The PDK used here is ASAP7 with modified .lib files: the timing, capacitance and power values were changed, while the .lef, .gds and wire RC files are unchanged. All results below are for the modified .lib, and differ from what the original PDK gives.

File: config.mk
export PLATFORM = asap7
export DESIGN_NAME = counter_dispatch
export DESIGN_NICKNAME = d
export VERILOG_FILES = /design/src/rtl/counter_dispatch.sv
export SDC_FILE = /design/constraint.sdc
export NUM_CORES = 1
export LEC_CHECK = 0
export BUFFER_PORTS_ARGS = -buffer_cell BUFx2_ASAP7_75t_R
export CORE_MARGIN = 2
export CORE_UTILIZATION = 50
export CORNER = WC
export CTS_CLUSTER_DIAMETER = 40
export DETAILED_ROUTE_END_ITERATION = 12
export HOLD_SLACK_MARGIN = 5.0
export PLACE_DENSITY = 0.76
export SYNTH_ARGS = -nofsm -noshare
export SYNTH_HDL_FRONTEND = slang
export SYNTH_SLANG_ARGS = --single-unit
export WC_NLDM_LIB_FILES = /design/modified/asap7sc7p5t_AO_RVT_SS_nldm_211120.lib /design/modified/asap7sc7p5t_INVBUF_RVT_SS_nldm_220122.lib /design/modified/asap7sc7p5t_OA_RVT_SS_nldm_211120.lib /design/modified/asap7sc7p5t_SIMPLE_RVT_SS_nldm_211120.lib /design/modified/asap7sc7p5t_SEQ_RVT_SS_nldm_220123.lib
File: constraint.sdc
# times in ps, capacitances in fF
create_clock -name clk -period 390 [get_ports clk]
set_input_delay 78 -clock clk [delete_from_list [all_inputs] [get_ports clk]]
set_output_delay 78 -clock clk [all_outputs]
set_load 2 [all_outputs]
File: src/rtl/counter_dispatch.sv
// Service-counter stage: pops the customer FIFO head into the lowest idle counter,
// counts service time down on a slow tick, and reports completions and totals.
module counter_dispatch #(
  parameter int DT_SZ = 4,
  parameter int NCNT  = 2,
  parameter int SRV_W = 8
) (
  input  logic                  clk,
  input  logic                  rst_n,
  input  logic                  tick,
  input  logic                  en,
  input  logic                  q_empty,
  input  logic [DT_SZ-1:0]      qn,
  input  logic [DT_SZ-1:0]      qt,
  output logic                  re,
  output logic [NCNT-1:0]       busy,
  output logic [NCNT*DT_SZ-1:0] cur_num,
  output logic [NCNT*DT_SZ-1:0] rem_t,
  output logic [NCNT-1:0]       done,
  output logic [NCNT*DT_SZ-1:0] done_num,
  output logic [SRV_W-1:0]      served
);

  localparam int SEL_W = (NCNT > 1) ? $clog2(NCNT) : 1;
  localparam int SUM_W = SRV_W + 3;

  typedef enum logic {IDLE, BUSY} state_t;

  state_t           state    [NCNT];
  logic [DT_SZ-1:0] num_r    [NCNT];
  logic [DT_SZ-1:0] rem_r    [NCNT];
  logic [DT_SZ-1:0] dnum_r   [NCNT];
  logic [NCNT-1:0]  done_r;
  logic [SRV_W-1:0] served_r;

  logic [SEL_W-1:0] sel;
  logic             any_idle;

  function automatic logic [2:0] popcount(input logic [NCNT-1:0] v);
    logic [2:0] c;
    c = '0;
    for (int i = 0; i < NCNT; i++) c = c + {2'b00, v[i]};
    return c;
  endfunction

  // Dispatch decisions look only at registered busy, so a counter that
  // completes on an edge cannot be selected until the following edge.
  always_comb begin
    // NOTE: every always_comb output gets a default first so no path leaves it unassigned (no latch).
    sel      = '0;
    any_idle = 1'b0;
    for (int k = 0; k < NCNT; k++) begin
      if (!any_idle && state[k] == IDLE) begin
        sel      = SEL_W'(k);
        any_idle = 1'b1;
      end
    end
  end

  assign re = rst_n & en & ~q_empty & any_idle;

  // NOTE: state registers use non-blocking assignments so every counter sees pre-edge values.
  // NOTE: these per-counter arrays are plain flops, not RAM, so they are all cleared by reset.
  always_ff @(posedge clk or negedge rst_n) begin
    if (!rst_n) begin
      for (int k = 0; k < NCNT; k++) begin
        state[k]  <= IDLE;
        num_r[k]  <= '0;
        rem_r[k]  <= '0;
        dnum_r[k] <= '0;
      end
      done_r <= '0;
    end else begin
      for (int k = 0; k < NCNT; k++) begin
        done_r[k] <= 1'b0;
        case (state[k])
          IDLE: begin
            if (re && sel == SEL_W'(k)) begin
              state[k] <= BUSY;
              num_r[k] <= qn;
              rem_r[k] <= (qt == '0) ? DT_SZ'(1) : qt;
            end
          end
          BUSY: begin
            if (tick) begin
              if (rem_r[k] == DT_SZ'(1)) begin
                state[k]  <= IDLE;
                rem_r[k]  <= '0;
                done_r[k] <= 1'b1;
                dnum_r[k] <= num_r[k];
              end else begin
                rem_r[k] <= rem_r[k] - DT_SZ'(1);
              end
            end
          end
          default: state[k] <= IDLE;
        endcase
      end
    end
  end

  // Completions are totalled one edge after their done pulse, saturating.
  always_ff @(posedge clk or negedge rst_n) begin
    if (!rst_n) begin
      served_r <= '0;
    end else begin
      logic [SUM_W-1:0] sum;
      sum = {3'b000, served_r} + SUM_W'(popcount(done_r));
      if (sum > SUM_W'({SRV_W{1'b1}})) served_r <= '1;
      else                              served_r <= sum[SRV_W-1:0];
    end
  end

  always_comb begin
    busy     = '0;
    cur_num  = '0;
    rem_t    = '0;
    done_num = '0;
    for (int k = 0; k < NCNT; k++) begin
      busy[k]                      = (state[k] == BUSY);
      cur_num[k*DT_SZ +: DT_SZ]    = num_r[k];
      rem_t[k*DT_SZ +: DT_SZ]      = rem_r[k];
      done_num[k*DT_SZ +: DT_SZ]   = dnum_r[k];
    end
  end

  assign done   = done_r;
  assign served = served_r;

endmodule
File: asap7_excerpts/config.mk
# From asap7/config.mk (excerpt)
# A value set with ?= is a default, which the design's own settings replace.
export DONT_USE_CELLS          = *x1p*_ASAP7* *xp*_ASAP7*
export DONT_USE_CELLS          += SDF* ICG*
export MIN_ROUTING_LAYER       ?= M2
export MIN_CLK_ROUTING_LAYER   ?= M4
export MAX_ROUTING_LAYER       ?= M7
File: asap7_excerpts/tech.lef
# From asap7/lef/asap7_tech_1x_201209.lef (excerpt)
LAYER M1
  TYPE ROUTING ;
  DIRECTION VERTICAL ;
  PITCH 0.036 ;
  WIDTH 0.018 ;
END M1
LAYER M2
  TYPE ROUTING ;
  DIRECTION HORIZONTAL ;
  WIDTH 0.018 ;
  PITCH 0.045 0.036 ;
END M2
LAYER M3
  TYPE ROUTING ;
  DIRECTION VERTICAL ;
  PITCH 0.036 ;
  WIDTH 0.018 ;
END M3
LAYER M4
  TYPE ROUTING ;
  DIRECTION HORIZONTAL ;
  PITCH 0.048 ;
  WIDTH 0.024 ;
END M4
LAYER M5
  TYPE ROUTING ;
  DIRECTION VERTICAL ;
  PITCH 0.048 ;
  WIDTH 0.024 ;
END M5
LAYER M6
  TYPE ROUTING ;
  DIRECTION HORIZONTAL ;
  PITCH 0.064 ;
  WIDTH 0.032 ;
END M6
LAYER M7
  TYPE ROUTING ;
  DIRECTION VERTICAL ;
  PITCH 0.064 ;
  WIDTH 0.032 ;
  TYPE ROUTING ;
  DIRECTION VERTICAL ;
END M7
# From asap7/lef/asap7sc7p5t_28_R_1x_220121a.lef (excerpt)
SITE asap7sc7p5t
  CLASS CORE ;
  SIZE 0.054 BY 0.270 ;
END asap7sc7p5t
File: asap7_excerpts/setRC.tcl
# From asap7/setRC.tcl (excerpt)
# Resistance in kohm and capacitance in fF, per um of wire. Final timing uses extracted values instead.
set_layer_rc -layer M2 -resistance 4.62311E-02 -capacitance 1.84542E-01
set_layer_rc -layer M3 -resistance 3.63251E-02 -capacitance 1.53955E-01
set_layer_rc -layer M4 -resistance 2.03083E-02 -capacitance 1.89434E-01
set_layer_rc -layer M5 -resistance 1.93005E-02 -capacitance 1.71593E-01
set_layer_rc -layer M6 -resistance 1.18619E-02 -capacitance 1.76146E-01
set_layer_rc -layer M7 -resistance 1.25311E-02 -capacitance 1.47030E-01
set_wire_rc -signal -resistance 3.23151E-02 -capacitance 1.73323E-01
set_wire_rc -clock -resistance 5.13971E-02 -capacitance 1.44549E-01
File: asap7_excerpts/modified/cells.lib
/* modified .lib (not the original values) */
/* An excerpt, not the whole library; the values are the modified ones that the flow read. Cells:
   for some kinds of gate, the type with the most total area after synthesis (run 1). Some cells of
   the worst setup path after layout (run 1) are included. Some of that path's arcs have their delay
   table, with only the index points near the path's slews and loads. The other tables are samples,
   cut to their first index points. All files have the units and conditions of the first. Other
   cells, attributes and tables are omitted. */
/* /design/modified/asap7sc7p5t_AO_RVT_SS_nldm_211120.lib (modified) */
library (asap7sc7p5t_AO_RVT_SS_nldm_211120) {
  delay_model : table_lookup;
  capacitive_load_unit (1,ff);
  leakage_power_unit : "1pW";
  time_unit : "1ps";
  voltage_unit : "1V";
  nom_voltage : 0.63;
  lu_table_template (delay_template_7x7_x1) {
    variable_1 : input_net_transition;
    variable_2 : total_output_net_capacitance;
  }
  power_lut_template (power_template_7x7_x1) {
    variable_1 : input_transition_time;
    variable_2 : total_output_net_capacitance;
  }
  cell (AO21x1_ASAP7_75t_R) {
    area : 0.08748;
    leakage_power () {
      value : 2600.78;
    }
    pin (Y) {
      direction : output;
      function : "(A1 * A2) + (B)";
      internal_power () {
        related_pin : "B";
        when : "(!A1 * !A2)";
        rise_power (power_template_7x7_x1) {
          index_1 ("5, 10, 20");
          index_2 ("0.72, 1.44, 2.88");
          values ( \
            "0.0503661, 0.0520184, 0.0532811", \
            "0.0489072, 0.0506234, 0.0520054", \
            "0.0462248, 0.0477432, 0.0494626" \
          );
        }
      }
    }
    pin (A1) {
      direction : input;
      capacitance : 0.674003;
      rise_capacitance : 0.674003;
      fall_capacitance : 0.664249;
    }
    pin (A2) {
      direction : input;
      capacitance : 0.69201;
      rise_capacitance : 0.691698;
      fall_capacitance : 0.69201;
    }
    pin (B) {
      direction : input;
      capacitance : 0.693175;
      rise_capacitance : 0.688197;
      fall_capacitance : 0.693175;
    }
  }
  cell (AOI21x1_ASAP7_75t_R) {
    area : 0.11664;
    pin (Y) {
      direction : output;
      function : "(!A1 * !B) + (!A2 * !B)";
      timing () {
        related_pin : "A1";
        timing_sense : negative_unate;
        timing_type : combinational;
        cell_fall (delay_template_7x7_x1) {
          index_1 ("80, 160");
          index_2 ("0.36, 0.72");
          values ( \
            "28.1636, 32.1257", \
            "37.4291, 42.7201" \
          );
        }
      }
    }
    pin (A1) {
      direction : input;
      capacitance : 1.34858;
      rise_capacitance : 1.33726;
      fall_capacitance : 1.34858;
    }
    pin (A2) {
      direction : input;
      capacitance : 1.15981;
      rise_capacitance : 1.15981;
      fall_capacitance : 1.15686;
    }
    pin (B) {
      direction : input;
      capacitance : 1.39692;
      rise_capacitance : 1.39692;
      fall_capacitance : 1.39415;
    }
  }
}
/* /design/modified/asap7sc7p5t_INVBUF_RVT_SS_nldm_220122.lib (modified) */
library (asap7sc7p5t_INVBUF_RVT_SS_nldm_211120) {
  lu_table_template (delay_template_7x7_x1) {
    variable_1 : input_net_transition;
    variable_2 : total_output_net_capacitance;
  }
  power_lut_template (power_template_7x7_x1) {
    variable_1 : input_transition_time;
    variable_2 : total_output_net_capacitance;
  }
  cell (BUFx2_ASAP7_75t_R) {
    area : 0.0729;
    leakage_power () {
      value : 3470.06;
    }
    pin (Y) {
      direction : output;
      function : "A";
      timing () {
        related_pin : "A";
        timing_sense : positive_unate;
        timing_type : combinational;
        cell_fall (delay_template_7x7_x1) {
          index_1 ("20, 40, 80");
          index_2 ("1.44, 2.88, 5.76");
          values ( \
            "27.0259, 30.8377, 37.3159", \
            "32.7911, 36.6093, 43.0617", \
            "41.8906, 45.9618, 52.6625" \
          );
        }
      }
    }
    pin (A) {
      direction : input;
      capacitance : 0.552085;
      rise_capacitance : 0.552085;
      fall_capacitance : 0.551949;
    }
  }
  cell (INVx1_ASAP7_75t_R) {
    area : 0.04374;
    leakage_power () {
      value : 1117.31;
    }
    pin (Y) {
      direction : output;
      function : "!A";
      timing () {
        related_pin : "A";
        timing_sense : negative_unate;
        timing_type : combinational;
        cell_rise (delay_template_7x7_x1) {
          index_1 ("20, 40, 80, 160");
          index_2 ("2.88, 5.76, 11.52");
          values ( \
            "26.0909, 42.456, 75.1923", \
            "32.8462, 49.2587, 81.8954", \
            "44.4324, 62.7793, 95.5175", \
            "59.91, 85.6365, 122.682" \
          );
        }
      }
      internal_power () {
        related_pin : "A";
        rise_power (power_template_7x7_x1) {
          index_1 ("5, 10");
          index_2 ("0.72, 1.44");
          values ( \
            "0.057527, 0.0584151", \
            "0.0558826, 0.0571484" \
          );
        }
      }
    }
    pin (A) {
      direction : input;
      capacitance : 0.526677;
      rise_capacitance : 0.526677;
      fall_capacitance : 0.526082;
    }
  }
}
/* /design/modified/asap7sc7p5t_OA_RVT_SS_nldm_211120.lib (modified) */
library (asap7sc7p5t_OA_RVT_SS_nldm_211120) {
  lu_table_template (delay_template_7x7_x1) {
    variable_1 : input_net_transition;
    variable_2 : total_output_net_capacitance;
  }
  cell (OA21x2_ASAP7_75t_R) {
    area : 0.10206;
    leakage_power () {
      value : 3094.64;
    }
    pin (Y) {
      direction : output;
      function : "(A1 * B) + (A2 * B)";
      timing () {
        related_pin : "A1";
        timing_sense : positive_unate;
        timing_type : combinational;
        cell_rise (delay_template_7x7_x1) {
          index_1 ("5, 10, 20");
          index_2 ("1.44, 2.88, 5.76");
          values ( \
            "22.648, 26.9996, 34.595", \
            "23.7963, 28.154, 35.7518", \
            "26.3855, 30.7224, 38.326" \
          );
        }
      }
    }
    pin (A1) {
      direction : input;
      capacitance : 0.543785;
      rise_capacitance : 0.538831;
      fall_capacitance : 0.543785;
    }
    pin (A2) {
      direction : input;
      capacitance : 0.575499;
      rise_capacitance : 0.575499;
      fall_capacitance : 0.574674;
    }
    pin (B) {
      direction : input;
      capacitance : 0.563504;
      rise_capacitance : 0.563504;
      fall_capacitance : 0.55708;
    }
  }
}
/* /design/modified/asap7sc7p5t_SIMPLE_RVT_SS_nldm_211120.lib (modified) */
library (asap7sc7p5t_SIMPLE_RVT_SS_nldm_211120) {
  lu_table_template (delay_template_7x7_x1) {
    variable_1 : input_net_transition;
    variable_2 : total_output_net_capacitance;
  }
  cell (AND2x2_ASAP7_75t_R) {
    area : 0.08748;
    leakage_power () {
      value : 5126.7;
    }
    pin (Y) {
      direction : output;
      function : "(A * B)";
      timing () {
        related_pin : "A";
        timing_sense : positive_unate;
        timing_type : combinational;
        cell_rise (delay_template_7x7_x1) {
          index_1 ("5, 10");
          index_2 ("1.44, 2.88");
          values ( \
            "19.2655, 23.1284", \
            "20.2363, 24.0974" \
          );
        }
      }
    }
    pin (A) {
      direction : input;
      capacitance : 0.483296;
      rise_capacitance : 0.483296;
      fall_capacitance : 0.472126;
    }
    pin (B) {
      direction : input;
      capacitance : 0.529619;
      rise_capacitance : 0.529079;
      fall_capacitance : 0.529619;
    }
  }
  cell (FAx1_ASAP7_75t_R) {
    area : 0.20412;
    leakage_power () {
      value : 3793.77;
    }
    pin (CON) {
      direction : output;
      function : "(!A * !B) + (!A * !CI) + (!B * !CI)";
      timing () {
        related_pin : "A";
        timing_sense : negative_unate;
        timing_type : combinational;
        cell_rise (delay_template_7x7_x1) {
          index_1 ("5, 10, 20");
          index_2 ("0.72, 1.44, 2.88");
          values ( \
            "21.1876, 27.9657, 41.4081", \
            "22.4252, 29.2241, 42.6986", \
            "24.6114, 31.4344, 44.8963" \
          );
        }
      }
    }
    pin (SN) {
      direction : output;
      function : "(A * B * !CI) + (A * !B * CI) + (!A * B * CI) + (!A * !B * !CI)";
    }
    pin (A) {
      direction : input;
      capacitance : 2.2531;
      rise_capacitance : 2.2531;
      fall_capacitance : 2.24868;
    }
    pin (B) {
      direction : input;
      capacitance : 2.46529;
      rise_capacitance : 2.46393;
      fall_capacitance : 2.46529;
    }
    pin (CI) {
      direction : input;
      capacitance : 1.87077;
      rise_capacitance : 1.86461;
      fall_capacitance : 1.87077;
    }
  }
  cell (NAND2x1_ASAP7_75t_R) {
    area : 0.08748;
    leakage_power () {
      value : 2294.78;
    }
    pin (Y) {
      direction : output;
      function : "(!A) + (!B)";
      timing () {
        related_pin : "A";
        timing_sense : negative_unate;
        timing_type : combinational;
        cell_rise (delay_template_7x7_x1) {
          index_1 ("5, 10, 20");
          index_2 ("0.72, 1.44");
          values ( \
            "11.775, 15.5087", \
            "13.0684, 16.8342", \
            "15.8513, 19.5942" \
          );
        }
      }
    }
    pin (A) {
      direction : input;
      capacitance : 1.08213;
      rise_capacitance : 1.08213;
      fall_capacitance : 1.04413;
    }
    pin (B) {
      direction : input;
      capacitance : 1.0816;
      rise_capacitance : 1.08149;
      fall_capacitance : 1.0816;
    }
  }
  cell (NOR3x2_ASAP7_75t_R) {
    area : 0.2916;
    leakage_power () {
      value : 7799.49;
    }
    pin (Y) {
      direction : output;
      function : "(!A * !B * !C)";
      timing () {
        related_pin : "A";
        timing_sense : negative_unate;
        timing_type : combinational;
        cell_rise (delay_template_7x7_x1) {
          index_1 ("5, 10");
          index_2 ("1.44, 2.88");
          values ( \
            "13.5899, 18.2279", \
            "14.6047, 19.314" \
          );
        }
      }
    }
    pin (A) {
      direction : input;
      capacitance : 3.17937;
      rise_capacitance : 3.17937;
      fall_capacitance : 3.16949;
    }
    pin (B) {
      direction : input;
      capacitance : 3.09472;
      rise_capacitance : 3.01118;
      fall_capacitance : 3.09472;
    }
    pin (C) {
      direction : input;
      capacitance : 2.84507;
      rise_capacitance : 2.73624;
      fall_capacitance : 2.84507;
    }
  }
  cell (OR3x1_ASAP7_75t_R) {
    area : 0.08748;
    leakage_power () {
      value : 2139.1;
    }
    pin (Y) {
      direction : output;
      function : "(A) + (B) + (C)";
      timing () {
        related_pin : "A";
        timing_sense : positive_unate;
        timing_type : combinational;
        cell_rise (delay_template_7x7_x1) {
          index_1 ("5, 10, 20");
          index_2 ("0.72, 1.44, 2.88");
          values ( \
            "14.0531, 17.6132, 24.4352", \
            "15.3271, 18.9047, 25.7589", \
            "17.8678, 21.4264, 28.2027" \
          );
        }
      }
    }
    pin (A) {
      direction : input;
      capacitance : 0.499753;
      rise_capacitance : 0.499753;
      fall_capacitance : 0.499079;
    }
    pin (B) {
      direction : input;
      capacitance : 0.464922;
      rise_capacitance : 0.458921;
      fall_capacitance : 0.464922;
    }
    pin (C) {
      direction : input;
      capacitance : 0.465396;
      rise_capacitance : 0.457266;
      fall_capacitance : 0.465396;
    }
  }
  cell (TIEHIx1_ASAP7_75t_R) {
    area : 0.04374;
    leakage_power () {
      value : 1.2978;
    }
    pin (H) {
      direction : output;
      function : "1";
    }
  }
  cell (XNOR2x2_ASAP7_75t_R) {
    area : 0.16038;
    leakage_power () {
      value : 4624.74;
    }
    pin (Y) {
      direction : output;
      function : "(A * B) + (!A * !B)";
      timing () {
        related_pin : "A";
        timing_sense : positive_unate;
        timing_type : combinational;
        when : "B";
        cell_rise (delay_template_7x7_x1) {
          index_1 ("5, 10, 20");
          index_2 ("1.44, 2.88");
          values ( \
            "25.1362, 29.7751", \
            "26.1794, 30.8199", \
            "28.2354, 32.8674" \
          );
        }
      }
    }
    pin (A) {
      direction : input;
      capacitance : 1.14578;
      rise_capacitance : 1.14475;
      fall_capacitance : 1.14578;
    }
    pin (B) {
      direction : input;
      capacitance : 1.09066;
      rise_capacitance : 1.09066;
      fall_capacitance : 0.982533;
    }
  }
}
/* /design/modified/asap7sc7p5t_SEQ_RVT_SS_nldm_220123.lib (modified) */
library (asap7sc7p5t_SEQ_RVT_SS_nldm_220123) {
  lu_table_template (delay_template_7x7) {
    variable_1 : input_net_transition;
    variable_2 : total_output_net_capacitance;
  }
  power_lut_template (passive_power_template_7x1) {
    variable_1 : input_transition_time;
  }
  cell (DFFASRHQNx1_ASAP7_75t_R) {
    area : 0.37908;
    leakage_power () {
      value : 4925.4;
    }
    pin (QN) {
      direction : output;
      function : "IQN";
      timing () {
        related_pin : "CLK";
        timing_sense : non_unate;
        timing_type : rising_edge;
        cell_fall (delay_template_7x7) {
          index_1 ("20, 40");
          index_2 ("2.88, 5.76");
          values ( \
            "73.3201, 87.0853", \
            "77.9525, 91.7083" \
          );
        }
      }
    }
    pin (CLK) {
      direction : input;
      capacitance : 0.407943;
      rise_capacitance : 0.407943;
      fall_capacitance : 0.407392;
      internal_power () {
        when : "(!D * !RESETN * !SETN * !QN)";
        rise_power (passive_power_template_7x1) {
          index_1 ("5, 10, 20");
          values ( \
            "0.208023, 0.206482, 0.204042" \
          );
        }
      }
    }
    pin (D) {
      direction : input;
      capacitance : 0.496142;
      rise_capacitance : 0.496142;
      fall_capacitance : 0.490391;
    }
    pin (RESETN) {
      direction : input;
      capacitance : 0.661783;
      rise_capacitance : 0.661783;
      fall_capacitance : 0.659002;
    }
    pin (SETN) {
      direction : input;
      capacitance : 0.964825;
      rise_capacitance : 0.964825;
      fall_capacitance : 0.964346;
    }
    ff (IQN,IQNN) {
      clear : "!SETN";
      clocked_on : "CLK";
      next_state : "!D";
      preset : "!RESETN";
    }
  }
}
Results with the modified .lib:
Use of the excerpt's cells after synthesis (run 1).
Instances and area: DFFASRHQNx1 (number 36, area of all instances 13.647 um^2); INVx1 (number 42, area of all instances 1.837 um^2); AO21x1 (number 16, area of all instances 1.400 um^2); NAND2x1 (number 16, area of all instances 1.400 um^2); OA21x2 (number 11, area of all instances 1.123 um^2); OR3x1 (number 12, area of all instances 1.050 um^2); AND2x2 (number 9, area of all instances 0.787 um^2); XNOR2x2 (number 3, area of all instances 0.481 um^2); AOI21x1 (number 4, area of all instances 0.467 um^2); BUFx2 (number 5, area of all instances 0.364 um^2); NOR3x2 (number 1, area of all instances 0.292 um^2); FAx1 (number 1, area of all instances 0.204 um^2); TIEHIx1 (number 1, area of all instances 0.044 um^2); other types (20) (number 41, area of all instances 4.811 um^2); all cells (number 198, area of all instances 27.906 um^2).

Cell delays on the worst setup path of the routed design (run 1). Extracted parasitics: loads include the wires, and delays are computed at the effective capacitance, not at the whole load.

Path kind: register to output. Launch clock arrival: 60.8 ps.

Arc by arc: DFFASRHQNx1 (arc CLK to QN, edge in and out rise to fall, wire delay to the input 0.0 ps, slew at the input 38.7 ps, load 4.44 fF, arc delay 84.9 ps); INVx1 (arc A to Y, edge in and out fall to rise, wire delay to the input 0.3 ps, slew at the input 52.4 ps, load 9.65 fF, arc delay 74.5 ps); AOI21x1 (arc A1 to Y, edge in and out rise to fall, wire delay to the input 1.7 ps, slew at the input 133.8 ps, load 0.64 fF, arc delay 38.2 ps); BUFx2 (arc A to Y, edge in and out fall to fall, wire delay to the input 0.0 ps, slew at the input 43.2 ps, load 2.44 fF, arc delay 36.1 ps).

Arrival: 296.8 ps. Required time: 312.0 ps. Setup slack: 15.2 ps.

Results with the modified .lib:
==> results.yml, run 1 <==
run_status:
  status: "finished clean"
floorplan:
  row_count: 27
  core_um2: 53.9
  die_width_um: 11.5
  dieArea_um2: 132
  initial_core_util_pct: 51.7
  die_h_um: 11.5
  io_pins: 50
global_routing:
  gr-total-overflow: 0
  grt_max_degree: 31
  grt_pass1_vias: 1759
  grt_usage_pct: 5.02
  grt_pass1_wl_um: 863
min_path:
  worst_hold_path_type: "in -> async"
yosys:
  syn_area_per_cell_um2: 0.141
  synth.most_common_cell: "INVx1"
  synth_common_cells: "42 x INVx1, 36 x DFFASRHQNx1, 16 x AO21x1, 16 x NAND2x1, 12 x OR3x1"
  async_flop_share_pct: 100
  ys.flop_type: "DFFASRHQNx1"
  yosysTopAreaCellShare_pct: 48.9
  netlist_instances: 198
  synth.distinct_cells: 33
  synth_largest_area_cell: "DFFASRHQNx1"
  synth_area_leaders: "DFFASRHQNx1 49%, INVx1 6.6%, AO21x1 5.0%"
  ys_ff_latch: 36
  ys_seq_area_share_pct: 48.9
  ys_warn_count: 2
  netlist_area_um2: 27.9
power:
  p_total_uw: 363
  leakage_uw: 0.515
  ir_drop_v: 0.00237
  power.density_mw_per_mm2: 10600
setup_path:
  slowest_delay_ps: 85
  timing.rr.start: "busy[0]"
  cp-start-kind: "register"
  critPathTopFamily: "buffers and inverters"
  path_class: "reg -> out"
  cp-startpoint: "busy[0]"
  cp.required_ps: 312
  cpMaxStageDelayCell: "DFFASRHQNx1"
  path_cells: "INVx1, AOI21x1, BUFx2"
  worstPathArrival_ps: 297
  worst-path-max-fanout: 12
  worstSetupEndpointType: "output pin"
  cp_num_buf_inv: 2
sta:
  fin_worst_skew_ps: 6.29
  period_share_pct: 96.1
  hold_viol_final: 0
  max_freq_mhz: 2670
  final-max-slew-violation-count: 0
  hold_ws_ps: 19.7
  setup-tns-final_ps: 0
  fin_crit_ps: 375
  tightestPinTransition_ps: 155
  setup_violations: 0
  relSlewSlack_pct: 51.5
  rsz0062_at_grt: "no"
layout:
  final_cell_area_um2: 34.3
  nets: 295
  n_antenna_cell: 0
  area_delta_synth_final_pct: 23.0
  drive_above_1_share_pct: 32.6
  n_fill_cell: 324
clock_tree:
  h-tree-depth: 2
  clock-root-buffer: "BUFx2"
  cts_buffers: 5
  cts.path.max_buffers: 2
  postCtsHoldBufs: 0
  cts_tree: "done"
  ctsResizeCount: 0
  clk_latency_ps: 62
  clkSinkCount: 36
  cts_setup_buffers: 0
  clkTransAtPathRegs_ps: 39
route:
  routed_wl_um: 544
  wl_m2_um: 213
  dr_wl_m4_um: 52
  drt-pass1-iter-count: 3
  drt_iter0_markers: 48
  viasPerCell: 5.84
  drc_errors: 0
  wl_per_cell_um: 1.62
  wl_m3_um: 253
  vias: 1961
  final_antenna_net_count: 0
placement:
  routabilityCongestion: 0.543
  dpl_cell_area_um2: 33.7
  port_buffers: 49
  dp.final_hpwl_um: 438
job:
  cap_violations: 0
## kinds of logic after synthesis
logic type               after synthesis  share of synthesized area, %
adder cells (fa/ha/maj)                1                         0.731
AND/OR/NAND/NOR                       65                          22.7
XOR/XNOR                               3                          1.72
AO/OA/AOI/OAI                         40                          15.1
buffers and inverters                 52                          10.7
other                                  1                         0.157
flip-flops                            36                          48.9
## worst register-to-register path: cells and delay by family (launching register included)
family / cells / stage delay, ps
flops: 1 / 81
buf+inv: 1 / 63
simple gates: 1 / 81
compound gates: 2 / 82
## layer usage
layer  track usage [%]  vias to the layer above  share of wire [%]
M1                   -                      764                  -
M2                10.8                     1055                 39
M3                9.36                      111                 47
M4                2.36                       31                9.6
M5                2.09                        0                4.4
M6                   0                        0                  0
M7                   0                        -                  0
## layout make-up
class                           count  area [µm²]  area share, %
Timing Repair Buffer               50        3.65           10.6
Clock buffer                        6       0.539           1.57
Clock inverter                      2      0.0875          0.255
Multi-Input combinational cell    109        11.2           32.7
Inverter                           43        2.03           5.90
Tap cell                           54        1.57           4.59
Sequential cell                    36        13.6           39.7
Tie cell                           36        1.57           4.59
## registers in the layout, summed over array words and instances, names as in the netlist
signal,count
done_num,8
busy,2
cur_num,8
served,8
done,2
rem_t,8
## power by group
part	switching, µW	leakage (µW)	internal [µW]
Sequential	35.0	0.103	128
Combinational	95.0	0.396	66.3
Clock	25.6	0.0159	12.4
Total	156	0.515	207
## path summary, 6_finish.rpt
path	slack [ps]	to	depth (start not counted)
worst max-delay path	15	re	3
worst min-delay path	20	busy[0]	1
worst max register to register	65	rem_t[2]	4
worst min register to register	66	done_num[2]	2
max in group asynchronous	256	done_num[1]	2
min in group clk	55	rem_t[7]	3
## cells in the final DEF, fill, tap and decap left out, types with 2 or more instances in the layout
| master | netlist | final |
|---|---|---|
| NOR2x1 | 3 | 3 |
| NAND2x1 | 16 | 16 |
| OR5x1 | 2 | 2 |
| AOI21x1 | 4 | 4 |
| OAI21x1 | 2 | 2 |
| AND5x1 | 4 | 4 |
| AND2x2 | 9 | 9 |
| XNOR2x2 | 3 | 3 |
| AO21x1 | 16 | 16 |
| DFFASRHQNx1 | 36 | 36 |
| OA211x2 | 3 | 3 |
| AND3x1 | 4 | 4 |
| AND4x1 | 2 | 2 |
| OA21x2 | 11 | 11 |
| OR4x1 | 4 | 4 |
| TIEHIx1 | 1 | 36 |
| BUFx2 | 5 | 55 |
| INVx1 | 42 | 44 |
| AO22x1 | 2 | 2 |
| OR3x1 | 12 | 12 |
| OR2x2 | 4 | 4 |
## metrics by stage
step	worst slack (ps)	instances	utilization, %
3_5_place_dp	54.1	328	62.5
3_3_place_gp	59.3	328	62.5
6_report	15.2	336	63.7
4_1_cts	17.5	336	63.7
2_1_floorplan	80.1	233	-
5_1_grt	7.27	336	63.7
(Power assumes the default switching activity.)
==> inputs of run 2 (changes only) <==
--- a/config.mk
+++ b/config.mk
@@ -7,2 +7,3 @@
 export LEC_CHECK = 0
+export ABC_AREA = 1
 export BUFFER_PORTS_ARGS = -buffer_cell BUFx2_ASAP7_75t_R
@@ -14,3 +15,4 @@
 export HOLD_SLACK_MARGIN = 5.0
-export PLACE_DENSITY = 0.76
+export PLACE_DENSITY = 0.75
+export RECOVER_POWER = 50
 export SYNTH_ARGS = -nofsm -noshare
--- a/constraint.sdc
+++ b/constraint.sdc
@@ -4,2 +4,2 @@
 set_output_delay 78 -clock clk [all_outputs]
-set_load 2 [all_outputs]
+set_load 0.5 [all_outputs]
Results with the modified .lib:
==> results.yml, run 2 <==
run_status:
  status: "finished clean"
sta:
  max_freq_mhz: 2720
  fin_crit_ps: 368
  period_share_pct: 94.4
  rsz0062_at_grt: "no"
  fin_worst_skew_ps: 6.00
  hold_viol_final: 0
  setup-tns-final_ps: 0
  setup_violations: 0
  final-max-slew-violation-count: 0
  tightestPinTransition_ps: 145
  fin_ws_ps: 21.8
  relSlewSlack_pct: 54.8
global_routing:
  grt_pass1_wl_um: 925
  gr-total-overflow: 0
  grt_usage_pct: 5.13
  grt_pass1_vias: 1959
  grt_max_degree: 28
route:
  wl_m3_um: 278
  dr_wl_m4_um: 45
  final_antenna_net_count: 0
  vias: 2049
  drt_iter0_markers: 53
  drc_errors: 0
  wl_m2_um: 199
  routed_wl_um: 552
  wl_per_cell_um: 1.54
  viasPerCell: 5.71
  drt-pass1-iter-count: 2
yosys:
  synth_largest_area_cell: "DFFASRHQNx1"
  yosysTopAreaCellShare_pct: 44.8
  syn_area_per_cell_um2: 0.142
  netlist_instances: 214
  synth_area_leaders: "DFFASRHQNx1 45%, OAI21x1 15%, NAND2x1 6.6%"
  synth_common_cells: "39 x OAI21x1, 37 x INVx1, 36 x DFFASRHQNx1"
  ys_warn_count: 2
  netlist_area_um2: 30.5
  ys_ff_latch: 36
  ys_seq_area_share_pct: 44.8
  async_flop_share_pct: 100
  ys.flop_type: "DFFASRHQNx1"
  synth.distinct_cells: 25
  synth.most_common_cell: "OAI21x1"
clock_tree:
  cts_setup_buffers: 0
  clkTransAtPathRegs_ps: 41
  clock-root-buffer: "BUFx2"
  clkSinkCount: 36
  cts_tree: "done"
  ctsResizeCount: 0
  h-tree-depth: 2
  postCtsHoldBufs: 0
  cts_buffers: 5
  cts.path.max_buffers: 2
  clk_latency_ps: 63
layout:
  n_antenna_cell: 0
  final_common_cell: "BUFx2"
  drive_above_1_share_pct: 31.7
  final_cell_area_um2: 37.1
  nets: 316
  n_fill_cell: 365
  fin_util_pct: 63.5
  final_cell_mix: "56 x BUFx2, 39 x INVx1, 39 x OAI21x1, 36 x DFFASRHQNx1, 36 x TIEHIx1"
  area_delta_synth_final_pct: 21.7
setup_path:
  cp.depth: 3
  path_class: "reg -> out"
  worst-path-max-fanout: 6
  worstPathArrival_ps: 290
  worstSetupEndpointType: "output pin"
  path_cells: "AND3x1, AO21x1, BUFx2"
  slowest_delay_ps: 123
  cp_num_buf_inv: 1
  cp-start-kind: "register"
  reg2regPathDepth: 6
  cpMaxStageDelayCell: "DFFASRHQNx1"
  critPathTopFamily: "flip-flops"
  cp.required_ps: 312
placement:
  routabilityCongestion: 0.537
  preCtsSetupSlack_ps: 71.2
  dp.final_hpwl_um: 464
  port_buffers: 49
  dpl_cell_area_um2: 36.5
power:
  combinationalPowerShare_pct: 47.9
  ir_drop_v: 0.00278
  internal_power_uw: 227
  p_seq_share_pct: 42.0
  p_sw_uw: 195
  p_clk_share_pct: 10.0
  power.density_mw_per_mm2: 11400
  leakage_uw: 0.524
  swShare_pct: 46.2
job:
  cap_violations: 0
floorplan:
  initial_core_util_pct: 52.2
  core_um2: 58.4
  io_pins: 50
  row_count: 28
  die_h_um: 11.8
  die_width_um: 11.8
  dieArea_um2: 139
min_path:
  worst_hold_path_type: "in -> async"
run 2: cell types whose count changed in the layout (fill, tap and decap cells not counted), moves of 5 or more:
cell / before / now
OAI21x1: 2 / 39
AO21x1: 16 / 4
NAND2x1: 16 / 25
XOR2x2: 0 / 6
AND3x1: 4 / 9
INVx1: 44 / 39
INVx2: 0 / 5
run 2: logic make-up (layout without fill, tap and decap cells):
family                   count (synthesis)  count (layout)  share of synthesized area, %
other                                    1              36                         0.144
XOR/XNOR                                 6               6                          3.16
flip-flops                              36              36                          44.8
adder cells (fa/ha/maj)                  1               1                         0.670
AO/OA/AOI/OAI                           53              53                          19.6
AND/OR/NAND/NOR                         64              64                          20.0
buffers and inverters                   53             107                          11.6
run 2: cell type report:
| cell class | instances | area (µm²) | share of cell area, % |
|---|---|---|---|
| clock buffers | 6 | 0.569 | 1.53 |
| inverters | 48 | 2.67 | 7.19 |
| clock inverters | 2 | 0.160 | 0.432 |
| flip-flops and latches | 36 | 13.6 | 36.8 |
| multi-input cells | 124 | 13.1 | 35.4 |
| repair buffers | 51 | 3.72 | 10.0 |
| tie cells | 36 | 1.57 | 4.25 |
| well taps | 56 | 1.63 | 4.40 |
run 2: final timing paths:
kind | startpoint | end | slack (ps)
hold reg to reg | cur_num[7] | done_num[7] | 52
setup reg to reg | busy[0] | rem_t[7] | 99
min in group clk | qn[3] | cur_num[3] | 39
max in group asynchronous | rst_n | cur_num[6] | 257
hold / removal | rst_n | busy[0] | 19
setup / recovery | busy[0] | re | 22
run 2: worst register-to-register path, stage by stage (launching register included):
cell and delay (ps):
DFFASRHQNx1 123, CKINVDCx16 29, NAND2x2 32, OAI21x1 35
INVx4 25, OAI21x1 18, NAND2x2 15
run 2: through the flow:
stage	std cells	total power, µW	hold slack, ps
after global placement	351	387	53.0
final	359	422	19.2
after CTS	359	430	18.8
after detailed placement	351	389	53.8
after floorplan	249	339	52.0
after global routing	359	446	16.1
run 2: power groups by stage:
stage | sequential [µW] | combinational, µW | clock (µW)
6_report | 177 | 202 | 42.4
5_1_grt | 181 | 220 | 45.7
4_1_cts | 178 | 209 | 43.0
3_5_place_dp | 181 | 208 | 0
3_3_place_gp | 180 | 207 | 0
2_1_floorplan | 165 | 175 | 0
run 2: metal layers:
layer  up-vias  part of all wire (%)  GRT usage (%)
M1         803                     -              -
M2        1127                    36           10.8
M3          89                    50           10.2
M4          30                   8.2           2.20
M5           0                   5.1           1.90
M6           0                     0              0
M7           -                     0              0
==> inputs of run 3 (changes only) <==
CORE_MARGIN = 1   (was 2)
RECOVER_POWER = default   (was 50)
SKIP_LAST_GASP = 1   (was default)
Results with the modified .lib:
==> results.yml, run 3 (synthesis gave the netlist of run 2 again) <==
power:
  swShare_pct: 45.6
  combinationalPowerShare_pct: 48.2
  p_sw_uw: 193
  power.density_mw_per_mm2: 11400
  p_seq_share_pct: 41.8
  leakage_uw: 0.529
  ir_drop_v: 0.00262
  internal_power_uw: 230
  p_clk_share_pct: 9.9
floorplan:
  initial_core_util_pct: 51.8
  dieArea_um2: 96.2
  row_count: 28
  die_width_um: 9.81
  core_um2: 58.8
  die_h_um: 9.81
  io_pins: 50
route:
  drt-pass1-iter-count: 3
  routed_wl_um: 511
  drt_iter0_markers: 29
  viasPerCell: 5.62
  drc_errors: 0
  wl_m3_um: 257
  vias: 2011
  wl_per_cell_um: 1.43
  dr_wl_m4_um: 44
  wl_m2_um: 183
  final_antenna_net_count: 0
  routed.top_layer: "M5"
sta:
  tightestPinTransition_ps: 194
  relSlewSlack_pct: 39.2
  fin_worst_skew_ps: 6.71
  max_freq_mhz: 2730
  setup-tns-final_ps: 0
  fin_crit_ps: 366
  setup_violations: 0
  hold_ws_ps: 43.4
  final-max-slew-violation-count: 0
  hold_viol_final: 0
  rsz0062_at_grt: "no"
  period_share_pct: 94.0
clock_tree:
  clk_latency_ps: 62
  cts_setup_buffers: 0
  clock-root-buffer: "BUFx2"
  cts_tree: "done"
  h-tree-depth: 2
  clkTransAtPathRegs_ps: 39
  ctsResizeCount: 0
  clkSinkCount: 36
  postCtsHoldBufs: 0
  cts_buffers: 5
  cts.path.max_buffers: 2
global_routing:
  gr-total-overflow: 0
  grt_usage_pct: 7.18
  grt_max_degree: 37
  grt_pass1_wl_um: 895
  grt_pass1_vias: 2031
layout:
  n_antenna_cell: 0
  fin_util_pct: 63.3
  final_cell_mix: "56 x BUFx2, 39 x OAI21x1, 37 x INVx1, 36 x DFFASRHQNx1, 36 x TIEHIx1"
  nets: 316
  final_cell_count_no_fill: 358
  final_common_cell: "BUFx2"
  ff_latch_area_um2: 13.6
  area_delta_synth_final_pct: 22.2
  n_fill_cell: 383
  drive_above_1_share_pct: 32.8
  multi_input_area_um2: 13.2
setup_path:
  path_class: "reg -> out"
  cp.required_ps: 312
  worstSetupEndpointType: "output pin"
  reg2regPathDepth: 6
  worst-path-max-fanout: 6
  cp-start-kind: "register"
  worstPathArrival_ps: 289
min_path:
  worst_hold_path_type: "in -> reg"
  worstHoldPathCells: 2
placement:
  dp.final_hpwl_um: 415
  port_buffers: 49
  place_inst: 351
  routabilityCongestion: 0.546
job:
  cap_violations: 0
run_status:
  status: "finished clean"
-- run 3: cell count changes in the layout (fill, tap and decap cells not counted), moves of 2 or more --
cell and change:
INVx1 -2, NAND2x1 -2, BUFx8 +2, NAND2x2 +2
-- run 3: critical path, stage by stage (launching register included) --
cell	delay, ps
DFFASRHQNx1	121
AND3x1	49
AO21x1	33
BUFx2	23
-- run 3: area by class of cell --
| class | count | share of cell area, % |
|---|---|---|
| clock buffer | 7 | 1.92 |
| tie | 36 | 4.23 |
| multi-input combinational | 124 | 35.6 |
| sequential | 36 | 36.6 |
| inverter | 48 | 7.28 |
| timing repair buffer | 51 | 9.98 |
| tap | 56 | 4.39 |
-- run 3: power by group through the flow --
stage / combinational, µW / sequential [µW] / clock [µW]
6_report: 204 / 177 / 42.0
2_1_floorplan: 175 / 165 / 0
5_1_grt: 220 / 180 / 45.7
3_3_place_gp: 204 / 179 / 0
3_5_place_dp: 206 / 180 / 0
4_1_cts: 207 / 177 / 43.0
-- run 3: path summary, 6_finish.rpt --
check                           start          end  slack (ps)
min                             qn[3]   cur_num[3]          43
max                           busy[0]           re          24
min reg2reg                cur_num[5]  done_num[5]          50
max in group asynchronous       rst_n  done_num[3]         262
max reg2reg                   busy[0]     rem_t[7]         102
min in group asynchronous       rst_n     rem_t[2]          77
-- run 3: routing by layer --
| layer | global-route usage (%) | vias to the layer above |
|---|---|---|
| M1 | - | 802 |
| M5 | 2.84 | 0 |
| M4 | 2.85 | 32 |
| M7 | 0 | - |
| M3 | 14.7 | 97 |
| M6 | 0 | 0 |
| M2 | 14.7 | 1080 |
-- run 3: per-stage QoR --
| stage | area [µm²] | power (µW) | worst slack, ps |
|---|---|---|---|
| after CTS | 37.2 | 427 | 21.1 |
| after detailed placement | 36.5 | 386 | 84.2 |
| final | 37.2 | 423 | 23.5 |
| after floorplan | 32.0 | 339 | 137 |
| after global routing | 37.2 | 445 | 13.5 |
| after global placement | 36.5 | 384 | 89.0 |
